[config.mk]
export PLATFORM = ihp-sg13g2
export DESIGN_NAME = burst_adapter
export DESIGN_NICKNAME = d
export VERILOG_FILES = /design/src/rtl/burst_adapter.sv
export SDC_FILE = /design/constraint.sdc
export NUM_CORES = 1
export LEC_CHECK = 0
export BUFFER_PORTS_ARGS = -buffer_cell sg13g2_buf_2
export CAP_MARGIN = 20
export CELL_PAD_IN_SITES_DETAIL_PLACEMENT = 1
export CELL_PAD_IN_SITES_GLOBAL_PLACEMENT = 2
export CORE_ASPECT_RATIO = 0.7
export CORE_MARGIN = 20
export CORE_UTILIZATION = 41
export DETAILED_ROUTE_END_ITERATION = 10
export GPL_TIMING_DRIVEN = 0
export PLACE_DENSITY = 0.91
export SYNTH_ARGS = -nofsm -noshare
export SYNTH_HDL_FRONTEND = slang
export SYNTH_SLANG_ARGS = --single-unit
export TNS_END_PERCENT = 5
[constraint.sdc]
create_clock -name clk -period 2.89 [get_ports clk]
set_input_delay 0.867 -clock clk [delete_from_list [all_inputs] [get_ports clk]]
set_output_delay 0.867 -clock clk [all_outputs]
set_load 0.01 [all_outputs]
[src/rtl/burst_adapter.sv]
// rtl/burst_adapter.sv - cache-line to memory-beat burst adapter
//
// Splits a cache-line write into BEATS memory write beats. Assembles BEATS
// returning read beats into one line for the cache side.
//
// Parameters:
//   LINE_WIDTH - cache-line width in bits
//   BEAT_WIDTH - memory beat width in bits (BEATS = LINE_WIDTH/BEAT_WIDTH, power of two >= 2)
//   ADDR_WIDTH - address width in bits
//
// Ports:
//   clk, rst_n                   - clock, synchronous active-low reset
//   dfp_addr/read/write/wdata    - cache-side request (sampled only in IDLE)
//   dfp_rdata                    - last completed read line (held across writes)
//   dfp_resp                     - one-cycle completion strobe
//   bmem_addr/read/write/wdata   - memory-side command and write beat
//   bmem_ready                   - memory accepts the read command or the write beat
//   bmem_raddr/rdata/rvalid      - memory-side returning read beat
//
// Optional feature macro: BURST_ADAPTER_RADDR_CHECK_EN
//   When defined, a read beat is counted only if bmem_raddr matches the
//   latched line address. Non-matching beats are dropped.

module burst_adapter #(
    parameter int LINE_WIDTH = 256,
    parameter int BEAT_WIDTH = 64,
    parameter int ADDR_WIDTH = 32
) (
    input  logic                  clk,
    input  logic                  rst_n,
    input  logic [ADDR_WIDTH-1:0] dfp_addr,
    input  logic                  dfp_read,
    input  logic                  dfp_write,
    input  logic [LINE_WIDTH-1:0] dfp_wdata,
    output logic [LINE_WIDTH-1:0] dfp_rdata,
    output logic                  dfp_resp,
    output logic [ADDR_WIDTH-1:0] bmem_addr,
    output logic                  bmem_read,
    output logic                  bmem_write,
    output logic [BEAT_WIDTH-1:0] bmem_wdata,
    input  logic                  bmem_ready,
    input  logic [ADDR_WIDTH-1:0] bmem_raddr,
    input  logic [BEAT_WIDTH-1:0] bmem_rdata,
    input  logic                  bmem_rvalid
);

    localparam int BEATS = LINE_WIDTH / BEAT_WIDTH;
    localparam int CNT_W = $clog2(BEATS);
    localparam int OFF_W = $clog2(LINE_WIDTH / 8);

    typedef enum logic [2:0] {
        IDLE,
        RD_REQ,
        RD_DATA,
        WR_DATA,
        RESP
    } state_t;

    state_t                  state;
    state_t                  state_next;
    logic [CNT_W-1:0]        cnt;
    logic [ADDR_WIDTH-1:0]   addr_q;
    // Holds the write line during a write; reused as the read assembly buffer
    // during a read, since every slice is overwritten before completion.
    logic [LINE_WIDTH-1:0]   line_q;
    logic [LINE_WIDTH-1:0]   line_merged;
    logic                    raddr_ok;
    logic                    rd_beat;
    logic                    wr_beat;
    logic                    last_beat;

`ifdef BURST_ADAPTER_RADDR_CHECK_EN
    assign raddr_ok = (bmem_raddr == addr_q);
`else
    logic unused_raddr;
    assign raddr_ok     = 1'b1;
    assign unused_raddr = ^bmem_raddr;
`endif

    assign rd_beat   = (state == RD_DATA) && bmem_rvalid && raddr_ok;
    assign wr_beat   = (state == WR_DATA) && bmem_ready;
    assign last_beat = (cnt == CNT_W'(BEATS - 1));

    // Current buffer with the incoming beat dropped into slot cnt. On the
    // final beat this is the complete line.
    always_comb begin
        line_merged = line_q;
        line_merged[cnt*BEAT_WIDTH +: BEAT_WIDTH] = bmem_rdata;
    end

    always_ff @(posedge clk) begin
        if (!rst_n) begin
            state <= IDLE;
        end else begin
            state <= state_next;
        end
    end

    always_comb begin
        state_next = state;
        bmem_read  = 1'b0;
        bmem_write = 1'b0;
        bmem_addr  = '0;
        bmem_wdata = '0;
        dfp_resp   = 1'b0;
        case (state)
            IDLE: begin
                if (dfp_read) begin
                    state_next = RD_REQ;
                end else if (dfp_write) begin
                    state_next = WR_DATA;
                end
            end
            RD_REQ: begin
                bmem_read = 1'b1;
                bmem_addr = addr_q;
                if (bmem_ready) begin
                    state_next = RD_DATA;
                end
            end
            RD_DATA: begin
                if (rd_beat && last_beat) begin
                    state_next = RESP;
                end
            end
            WR_DATA: begin
                bmem_write = 1'b1;
                bmem_addr  = addr_q;
                bmem_wdata = line_q[cnt*BEAT_WIDTH +: BEAT_WIDTH];
                if (wr_beat && last_beat) begin
                    state_next = RESP;
                end
            end
            RESP: begin
                dfp_resp   = 1'b1;
                state_next = IDLE;
            end
            default: begin
                state_next = IDLE;
            end
        endcase
    end

    always_ff @(posedge clk) begin
        if (!rst_n) begin
            cnt       <= '0;
            addr_q    <= '0;
            line_q    <= '0;
            dfp_rdata <= '0;
        end else begin
            case (state)
                IDLE: begin
                    if (dfp_read || dfp_write) begin
                        addr_q <= {dfp_addr[ADDR_WIDTH-1:OFF_W], {OFF_W{1'b0}}};
                        line_q <= dfp_wdata;
                        cnt    <= '0;
                    end
                end
                RD_DATA: begin
                    if (rd_beat) begin
                        line_q <= line_merged;
                        if (last_beat) begin
                            cnt       <= '0;
                            dfp_rdata <= line_merged;
                        end else begin
                            cnt <= cnt + 1'b1;
                        end
                    end
                end
                WR_DATA: begin
                    if (wr_beat) begin
                        cnt <= last_beat ? '0 : cnt + 1'b1;
                    end
                end
                default: begin
                end
            endcase
        end
    end

endmodule

==> impl_metrics.tcl, run 1 <==
set metrics [dict create \
    dieArea_um2 181000 \
    start_util_pct 41.7 \
    well_tap_count 0 \
    rsz0062_at_grt "yes" \
    finalHoldViolCount 0 \
    cts_hold_buf 0 \
    seq_power_share_pct 47.1 \
    irDropWorstVdd_v 0.00833 \
    ys_ff_latch 544 \
    timing.slew.headroom_pct 65.4 \
    critical_path_class "reg -> out" \
    cts_buffer_depth 3 \
    rows 84 \
    cts_root_buffer "buf_16" \
    yosysMostFrequentCell "dfrbpq_1" \
    final_nets 5387 \
    die_x_um 501 \
    via_per_inst 6.24 \
    syn_inst 3395 \
    routedWlPerCell_um 47.5 \
    p_switching_mw 6.51 \
    critPathMaxFanout 8 \
    p_clk_share_pct 29.7 \
    clk_pin_slew_ns 0.02 \
    synth_top_flop_cell "dfrbpq_1" \
    holdWs_ns 0.297 \
    cap_violations 0 \
    hp-class "reg -> reg" \
    finalMaxSlewViolations 0 \
    synth_seq_area_share_pct 43.8 \
    fill_cells 9638 \
    cts_tree "built" \
    cp.required_ns 2.02 \
    ys_top_cells_by_area "dfrbpq_1, mux2_1, a221oi_1, nand2b_1, nand2_2" \
    placed_cell_area_um2 73100 \
    drive_gt1_share_pct 29.4 \
    gp_congestion 0.587 \
    p_leak_nw 4350 \
    synth_top_area_share_pct 43.8 \
    grt_pass1_vias 33200 \
    synthTopCellsByCount "dfrbpq_1, inv_1, nand2b_1" \
    startpoint_type "flip-flop" \
    ant_nets 0 \
    switching_share_pct 25.7 \
    netlist.top_cell.by_area "dfrbpq_1" \
    grt_max_degree 17 \
    grt_overflow 0 \
    p_int_mw 18.8 \
    io_buffers 637 \
    drcViolationCount 0 \
    placedCellCount 4910 \
    setup-violations-final 0 \
    core_um2 146000 \
    power_density_nw_per_um2 325 \
    grt_pass1_wl_mm 318 \
    grt_antenna_before_repair 1 \
    p_total_mw 25.3 \
    cp.arrival_ns 1.90 \
    finClkSkew_ns 0.0115 \
    fmax_mhz 361 \
    clock_latency_ns 0.35 \
    die_h_um 362 \
    period_share_pct 95.8 \
    routed_wl_mm 238 \
    status "complete, but fails checks" \
    yosys_warnings 1 \
    syn2layout_area_growth_pct 27.8 \
    ctsHtreeMaxLevel 4 \
    combPwrFrac_pct 23.2 \
    dpl.hpwl_mm 204 \
    clock-sinks 544 \
    design_area_um2 77800 \
    detail_route.iter0.violations 2079 \
    tightest_slew_ns 0.867 \
    avgSynthCellArea_um2 17.9 \
    grt_usage_pct 16.4 \
    drv_fanout 1 \
    pin_count 745 \
    route.vias.total 31200 \
    numCtsBuffers 85 \
    synth_cell_types 29 \
    fin_cells 5007 \
    synth.cell_area_um2 60900 \
    violations "max-fanout violations" \
    antenna_cells 0 \
    worstSetupEndpointType "primary output" \
    dr.pass1.iters 5 \
    fin_crit_ns 2.77 \
    fin_util_pct 53.3 \
]
[final timing paths]
path / depth (start not counted) / from / to / slack (ns)
max: 10 / cnt[0]$_SDFFE_PN0P_ / bmem_wdata[27] / 0.12
min reg2reg: 2 / dfp_rdata[224]$_SDFFE_PN0P_ / dfp_rdata[224]$_SDFFE_PN0P_ / 0.30
max reg2reg: 12 / state[2]$_SDFFE_PN0P_ / dfp_rdata[217]$_SDFFE_PN0P_ / 0.28
min: 2 / dfp_rdata[224]$_SDFFE_PN0P_ / dfp_rdata[224]$_SDFFE_PN0P_ / 0.30
[routing by layer]
layer / global-route usage [%] / wire length (um) / vias to the layer above
Metal1: - / - / 15000
Metal3: 30.9 / 122000 / 1078
Metal5: 0.433 / 1990 / -
Metal2: 33.2 / 102000 / 15100
Metal4: 1.25 / 11700 / 73
[layout by cell type (no fill, tap or decap), drive strengths merged, types with 67 or more instances in the layout]
cell type,netlist,layout
buf,411,1476
dfrbpq,544,544
tiehi,1,544
inv,327,327
nand2b,322,322
mux2,286,286
o21ai,262,262
nand2,260,260
a21oi,258,258
a221oi,256,256
nor2,69,69
nand3b,68,68
nand3,67,67
nor3,67,67
[flip-flops by register name, summed over array words and instances, names as in the netlist]
signal,cells
addr_q,27
cnt,2
dfp_rdata,256
line_q,256
state,3
[power by group through the flow]
stage	Combinational, mW	Sequential, mW	Clock [mW]
floorplan	3.46	11.9	0
global placement	5.08	11.9	0
detailed placement	5.62	12.0	0
CTS	5.70	11.9	7.44
global route	6.18	12.0	7.73
finish	5.87	11.9	7.50
[kinds of logic after synthesis]
| family | count (synthesis) | share of synthesized area [%] |
|---|---|---|
| AOI/OAI and AO/OA | 777 | 15.4 |
| buffers and inverters | 738 | 12.5 |
| DFF | 544 | 43.8 |
| muxes | 350 | 12.5 |
| other | 2 | 0.0238 |
| and+or+nand+nor | 984 | 15.8 |
[worst max-delay path, stage by stage (launching register included)]
cell and delay, ns:
dfrbpq_1 0.18, buf_8 0.09, buf_8 0.09, buf_4 0.10
buf_4 0.14, buf_8 0.10, buf_4 0.12, buf_4 0.19
mux4_1 0.26, nor2_1 0.14, buf_2 0.13
[through the flow]
| stage | setup TNS (ns) | worst slack, ns |
|---|---|---|
| 2_1_floorplan | 0 | 1.02 |
| 3_3_place_gp | 0 | 0.475 |
| 3_5_place_dp | -44.41 | -0.902 |
| 4_1_cts | -0.0500 | -0.0262 |
| 5_1_grt | -0.0767 | -0.0256 |
| 6_report | 0 | 0.121 |
[layout make-up]
class | count | area (um2) | area share, %
plain buffers | 411 | 5870 | 7.54
clock buffers | 97 | 4400 | 5.65
inverters | 327 | 1780 | 2.29
multi-input cells | 2111 | 26700 | 34.3
flip-flops and latches | 544 | 26600 | 34.2
tie cells | 549 | 3980 | 5.12
repair buffers | 968 | 8430 | 10.8
[repair_timing]
item / 4_1_cts / 5_1_grt
pin swaps: 1 / 1
resized for setup: 73 / 12
setup endpoints to repair: 93 / 65
setup buffers: 0 / 0
Note: power is estimated with default switching activity, not from simulation.
==> run 2: changes to the inputs <==
--- a/config.mk
+++ b/config.mk
@@ -15,6 +15,7 @@
 export DETAILED_ROUTE_END_ITERATION = 10
 export GPL_TIMING_DRIVEN = 0
 export PLACE_DENSITY = 0.91
+export RECOVER_POWER = 100
 export SYNTH_ARGS = -nofsm -noshare
 export SYNTH_HDL_FRONTEND = slang
 export SYNTH_SLANG_ARGS = --single-unit
==> run 2 against run 1 <==
  * The flow still finishes with violations (max-fanout violations)
  * Utilization shrank 1.6 points
  * Non-clock buffer count is the same
  * Fmax shrank 3.4%
  * Highest routed layer unchanged
==> impl_metrics.tcl, run 2 (same netlist as run 1, synthesis figures left out) <==
set metrics [dict create \
    status "complete, but fails checks" \
    violations "max-fanout violations" \
    startpoint_type "input pin" \
    dieArea_um2 181000 \
    combPwrFrac_pct 22.4 \
    clk_pin_slew_ns 0.02 \
    grt_pass1_wl_mm 318 \
    largestRegisters "dfp_rdata x256, line_q x256, addr_q x27" \
    final_nets 5387 \
    cp.required_ns 3.09 \
    p_clk_share_pct 29.9 \
    finalHoldViolCount 0 \
    hp-class "reg -> reg" \
    detail_route.iter0.violations 2154 \
    power_density_nw_per_um2 331 \
    cpMaxStageDelayCell "dlygate4sd3_1" \
    final_cell_mix "buf_1, dfrbpq_1, tiehi" \
    irDropWorstVdd_v 0.00813 \
    die_h_um 362 \
    final_common_cell "buf_1" \
    critical_path_class "in -> reg" \
    clock_latency_ns 0.35 \
    well_tap_count 0 \
    grt_usage_pct 16.4 \
    crit_path_cell_trace "buf_1 > nor3_1 > nor4_1 > dlygate4sd3_1 > buf_1 > buf_4 > buf_1 > buf_1 > buf_1 > a221oi_1" \
    tightest_slew_ns 0.631 \
    ant_nets 0 \
    path_delay_family "buffers and inverters" \
    fin_crit_ns 2.87 \
    crit_path_frequent_cell "buf_1" \
    pre_cts_ws_ns -0.902 \
    via_per_inst 6.24 \
    clock-sinks 544 \
    switching_share_pct 25.8 \
    fill_cells 9886 \
    fin_util_pct 51.7 \
    grt_max_degree 17 \
    critPathMaxFanout 8 \
    fmax_mhz 349 \
    timing.slew.headroom_pct 74.8 \
    finalMaxSlewViolations 0 \
    grt_overflow 0 \
    io_buffers 637 \
    rows 84 \
    start_util_pct 41.7 \
    p_int_mw 18.6 \
    numCtsBuffers 85 \
    cts_setup_buffers 0 \
    cts_buffer_depth 3 \
    period_share_pct 99.2 \
    p_leak_nw 4410 \
    p_total_mw 25.0 \
    slowest_delay_ns 0.42 \
    layout_setup_ws_ns 0.0237 \
    regToRegSetupSlack_ns 0.14 \
    core_um2 146000 \
    dpl.hpwl_mm 204 \
    cp.arrival_ns 3.06 \
    p_switching_mw 6.44 \
    drv_fanout 2 \
    cap_violations 0 \
    routedWlPerCell_um 47.4 \
    route.vias.total 31300 \
    drive_gt1_share_pct 20.0 \
    drcViolationCount 0 \
    cts_hold_buf 0 \
    syn2layout_area_growth_pct 24.0 \
    die_x_um 501 \
    cts_root_buffer "buf_16" \
    gp_congestion 0.587 \
    routed_wl_mm 238 \
    dr.pass1.iters 5 \
    worstSetupEndpointType "flip-flop" \
    grt_antenna_before_repair 2 \
    cts_tree "built" \
    ctsHtreeMaxLevel 4 \
    setup-violations-final 0 \
    grt_pass1_vias 33200 \
    seq_power_share_pct 47.7 \
    cp.buffers_inverters 7 \
    rsz0062_at_grt "yes" \
    finClkSkew_ns 0.0117 \
    pin_count 745 \
]
## run 2: worst min-delay path, cell delays in order, from the launching register on
cell	delay [ns]
dfrbpq_1	0.17
nand2b_1	0.04
a21oi_1	0.05
## run 2: per-stage QoR
step	TNS, ns	cells	hold slack (ns)	cell area [um2]
after floorplan	0	3942	0.288	64900
after global placement	0	4579	0.288	70700
after detailed placement	-44.41	4910	0.292	73100
after CTS	-0.0500	5007	0.300	77800
after global routing	-0.113	5008	0.313	75500
final	0	5011	0.298	75500
## run 2: timing repair
item / 4_1_cts / 5_1_grt
endpoints found under the hold margin: 0 / 0
resized for setup: 73 / 12
pin swaps: 1 / 1
setup endpoints to repair: 93 / 65
## run 2: area by class of cell
cell class                 count  area, um2  share of cell area (%)
clock buffer                  97       4400                    5.82
inverter                     327       1780                    2.36
antenna                        4       21.8                  0.0288
sequential                   544      26600                    35.3
tie                          549       3980                    5.27
timing repair buffer         968       7920                    10.5
multi-input combinational   2111      26200                    34.6
buffer                       411       4630                    6.13
## run 2: routing by layer
layer	up-vias	global-route usage (%)	wire length [um]
Metal5	-	0.433	2000
Metal4	73	1.25	12300
Metal1	15000	-	-
Metal2	15100	33.2	101000
Metal3	1067	30.9	122000
## run 2: power groups by stage
stage	Combinational, mW	Clock (mW)	Sequential (mW)
after CTS	5.70	7.44	11.9
after global placement	5.08	0	11.9
after global routing	5.91	7.73	12.0
after detailed placement	5.62	0	12.0
after floorplan	3.46	0	11.9
final	5.60	7.48	11.9
## run 2: final timing paths
path                                       to  cells after the start                        start
hold / removal    dfp_rdata[224]$_SDFFE_PN0P_                      2  dfp_rdata[224]$_SDFFE_PN0P_
setup / recovery     line_q[120]$_SDFFE_PN0P_                     10                     dfp_read
setup reg to reg  dfp_rdata[127]$_SDFFE_PN0P_                     13        state[2]$_SDFFE_PN0P_
hold reg to reg   dfp_rdata[224]$_SDFFE_PN0P_                      2  dfp_rdata[224]$_SDFFE_PN0P_
==> run 3: changes to the inputs <==
--- a/config.mk
+++ b/config.mk
@@ -7,11 +7,9 @@
 export LEC_CHECK = 0
 export BUFFER_PORTS_ARGS = -buffer_cell sg13g2_buf_2
 export CAP_MARGIN = 20
-export CELL_PAD_IN_SITES_DETAIL_PLACEMENT = 1
-export CELL_PAD_IN_SITES_GLOBAL_PLACEMENT = 2
 export CORE_ASPECT_RATIO = 0.7
 export CORE_MARGIN = 20
-export CORE_UTILIZATION = 41
+export CORE_UTILIZATION = 61
 export DETAILED_ROUTE_END_ITERATION = 10
 export GPL_TIMING_DRIVEN = 0
 export PLACE_DENSITY = 0.91
==> run 3 against run 2 <==
  * The flow still finishes with violations (max-fanout violations)
  * Critical path depth grew 1
  * Global-route usage increased by 5.0 points
  * Clock power shrank 1%
  * Critical path type unchanged
  * Largest cell class unchanged
==> impl_metrics.tcl, run 3 (same netlist as run 1, synthesis figures left out) <==
set metrics [dict create \
    rsz0062_at_grt "no" \
    min_path_cells 2 \
    numCtsBuffers 85 \
    p_leak_nw 2000 \
    finalMaxSlewViolations 0 \
    p_switching_mw 6.32 \
    combPwrFrac_pct 22.3 \
    cpMaxStageDelayCell "dlygate4sd3_1" \
    well_tap_count 0 \
    dr.pass1.iters 7 \
    r2r_end "dfp_rdata[91]$_SDFFE_PN0P_" \
    finClkSkew_ns 0.00846 \
    detail_route.iter0.violations 4595 \
    status "complete, but fails checks" \
    grt_antenna_before_repair 0 \
    p_clk_share_pct 29.6 \
    hp-class "reg -> reg" \
    worstSetupEndpointType "flip-flop" \
    route.vias.total 34600 \
    largestRegisters "dfp_rdata x256, line_q x256, addr_q x27" \
    fmax_mhz 353 \
    seq_power_share_pct 48.1 \
    irDropWorstVdd_v 0.0115 \
    switching_share_pct 25.4 \
    cts_hold_buf 0 \
    holdWs_ns 0.298 \
    dpl.hpwl_mm 178 \
    io_buffers 637 \
    routedWlPerCell_um 43.6 \
    path_delay_family "buffers and inverters" \
    grt_pass1_vias 33100 \
    violations "max-fanout violations" \
    cap_violations 0 \
    die_x_um 418 \
    final_nets 5385 \
    rows 69 \
    fin_crit_ns 2.84 \
    ctsHtreeMaxLevel 4 \
    critPathMaxFanout 8 \
    cp.arrival_ns 3.02 \
    ant_nets 0 \
    die_h_um 304 \
    regToRegSetupSlack_ns 0.25 \
    r2r_start "cnt[1]$_SDFFE_PN0P_" \
    slowest_delay_ns 0.40 \
    cp.required_ns 3.07 \
    fill_cells 4001 \
    multi_input_area_um2 26100 \
    clock-sinks 544 \
    power_density_nw_per_um2 329 \
    fin_cells 5005 \
    crit_path_frequent_cell "buf_1" \
    setup-violations-final 0 \
    pin_count 745 \
    grt_max_degree 17 \
    final_cell_mix "buf_1, dfrbpq_1, tiehi" \
    cts_root_buffer "buf_16" \
    hold_path.startpoint "dfp_rdata[234]$_SDFFE_PN0P_" \
    crit_path_cell_trace "buf_1 > nor3_1 > nor4_1 > dlygate4sd3_1 > buf_1 > nand2_1 > buf_4 > buf_1 > buf_1 > buf_1 > a221oi_1" \
    critPathLaunch "dfp_read" \
    placedCellCount 4908 \
    routed_wl_mm 218 \
    clock_latency_ns 0.34 \
    finalHoldViolCount 0 \
    drive_gt1_share_pct 19.8 \
    clk_pin_slew_ns 0.03 \
    drv_fanout 1 \
    critical_path_class "in -> reg" \
    drcViolationCount 0 \
    grt_usage_pct 21.4 \
    p_int_mw 18.6 \
    grt_pass1_wl_mm 299 \
    antenna_cells 0 \
    start_util_pct 61.9 \
    startpoint_type "input pin" \
    cts_tree "built" \
    grt_overflow 0 \
    tightest_slew_ns 0.618 \
    r2r_cells 12 \
    core_um2 98400 \
    timing.slew.headroom_pct 75.4 \
    final_common_cell "buf_1" \
    syn2layout_area_growth_pct 24.0 \
    period_share_pct 98.2 \
    gp_congestion 0.625 \
    cts_buffer_depth 3 \
    dieArea_um2 127000 \
    regArea_um2 26600 \
    cp.buffers_inverters 7 \
    via_per_inst 6.92 \
    holdPathEnd "dfp_rdata[234]$_SDFFE_PN0P_" \
]
-- run 3: cell count changes in the layout (fill, tap and decap cells not counted), moves of 2 or more --
cell / delta
antennanp: -4
nand2_2: -7
buf_2: +3
nor2_1: +16
buf_1: -3
dlygate4sd2_1: -2
nor2_2: -16
nand2_1: +7
a21oi_1: -15
dlygate4sd3_1: +3
a21oi_2: +15
buf_4: -5
-- run 3: metal layers --
layer	wire length (um)	up-vias	GRT usage, %
Metal1	-	15000	-
Metal2	89500	16000	46.6
Metal3	93100	3249	33.9
Metal4	30600	447	5.65
Metal5	5250	-	1.11
-- run 3: final cells by class --
cell class              count  share of cell area, %
flip-flops and latches    544                   35.3
inverters                 327                   2.36
repair buffers            966                   10.4
clock buffers              97                   5.83
plain buffers             411                   6.25
tie cells                 549                   5.28
multi-input cells        2111                   34.6
-- run 3: repair_timing --
action,CTS,global route
setup buffers,0,0
setup endpoints to repair,86,69
gates resized for setup,38,14
gates cloned,0,0
endpoints found under the hold margin,0,0
-- run 3: power groups by stage --
stage	Combinational (mW)	Clock (mW)	Sequential [mW]
finish	5.54	7.37	12.0
global route	5.73	7.52	12.0
CTS	5.49	7.26	11.9
detailed placement	5.37	0	12.0
global placement	4.83	0	12.0
floorplan	3.46	0	11.9
-- run 3: worst max path at each step --
stage / end / slack (ns) / cells after the start
3_5_place_dp: bmem_wdata[61] / -0.76 / 11
6_report: line_q[237]$_SDFFE_PN0P_ / 0.05 / 11
4_1_cts: bmem_wdata[34] / 0.0004 / 11
5_1_grt: bmem_wdata[9] / 0.0008 / 10
2_1_floorplan: bmem_wdata[14] / 1.02 / 6
3_3_place_gp: bmem_wdata[62] / 0.58 / 7
-- run 3: through the flow --
step	power [mW]	setup slack (ns)	setup TNS (ns)	utilization [%]	instance area, um2
2_1_floorplan	15.3	1.02	0	-	64900
3_3_place_gp	16.8	0.584	0	71.8	70700
3_5_place_dp	17.4	-0.758	-37.06	74.2	73000
4_1_cts	24.7	0.000423	0	78.9	77600
5_1_grt	25.3	0.000808	0	76.8	75500
6_report	24.9	0.0531	0	76.8	75500
-- run 3: tightest hold or removal path: cells and delay by family (launching register included) --
family          cells  cell delay [ns]
compound gates      1             0.05
simple gates        1             0.04
flops               1             0.17
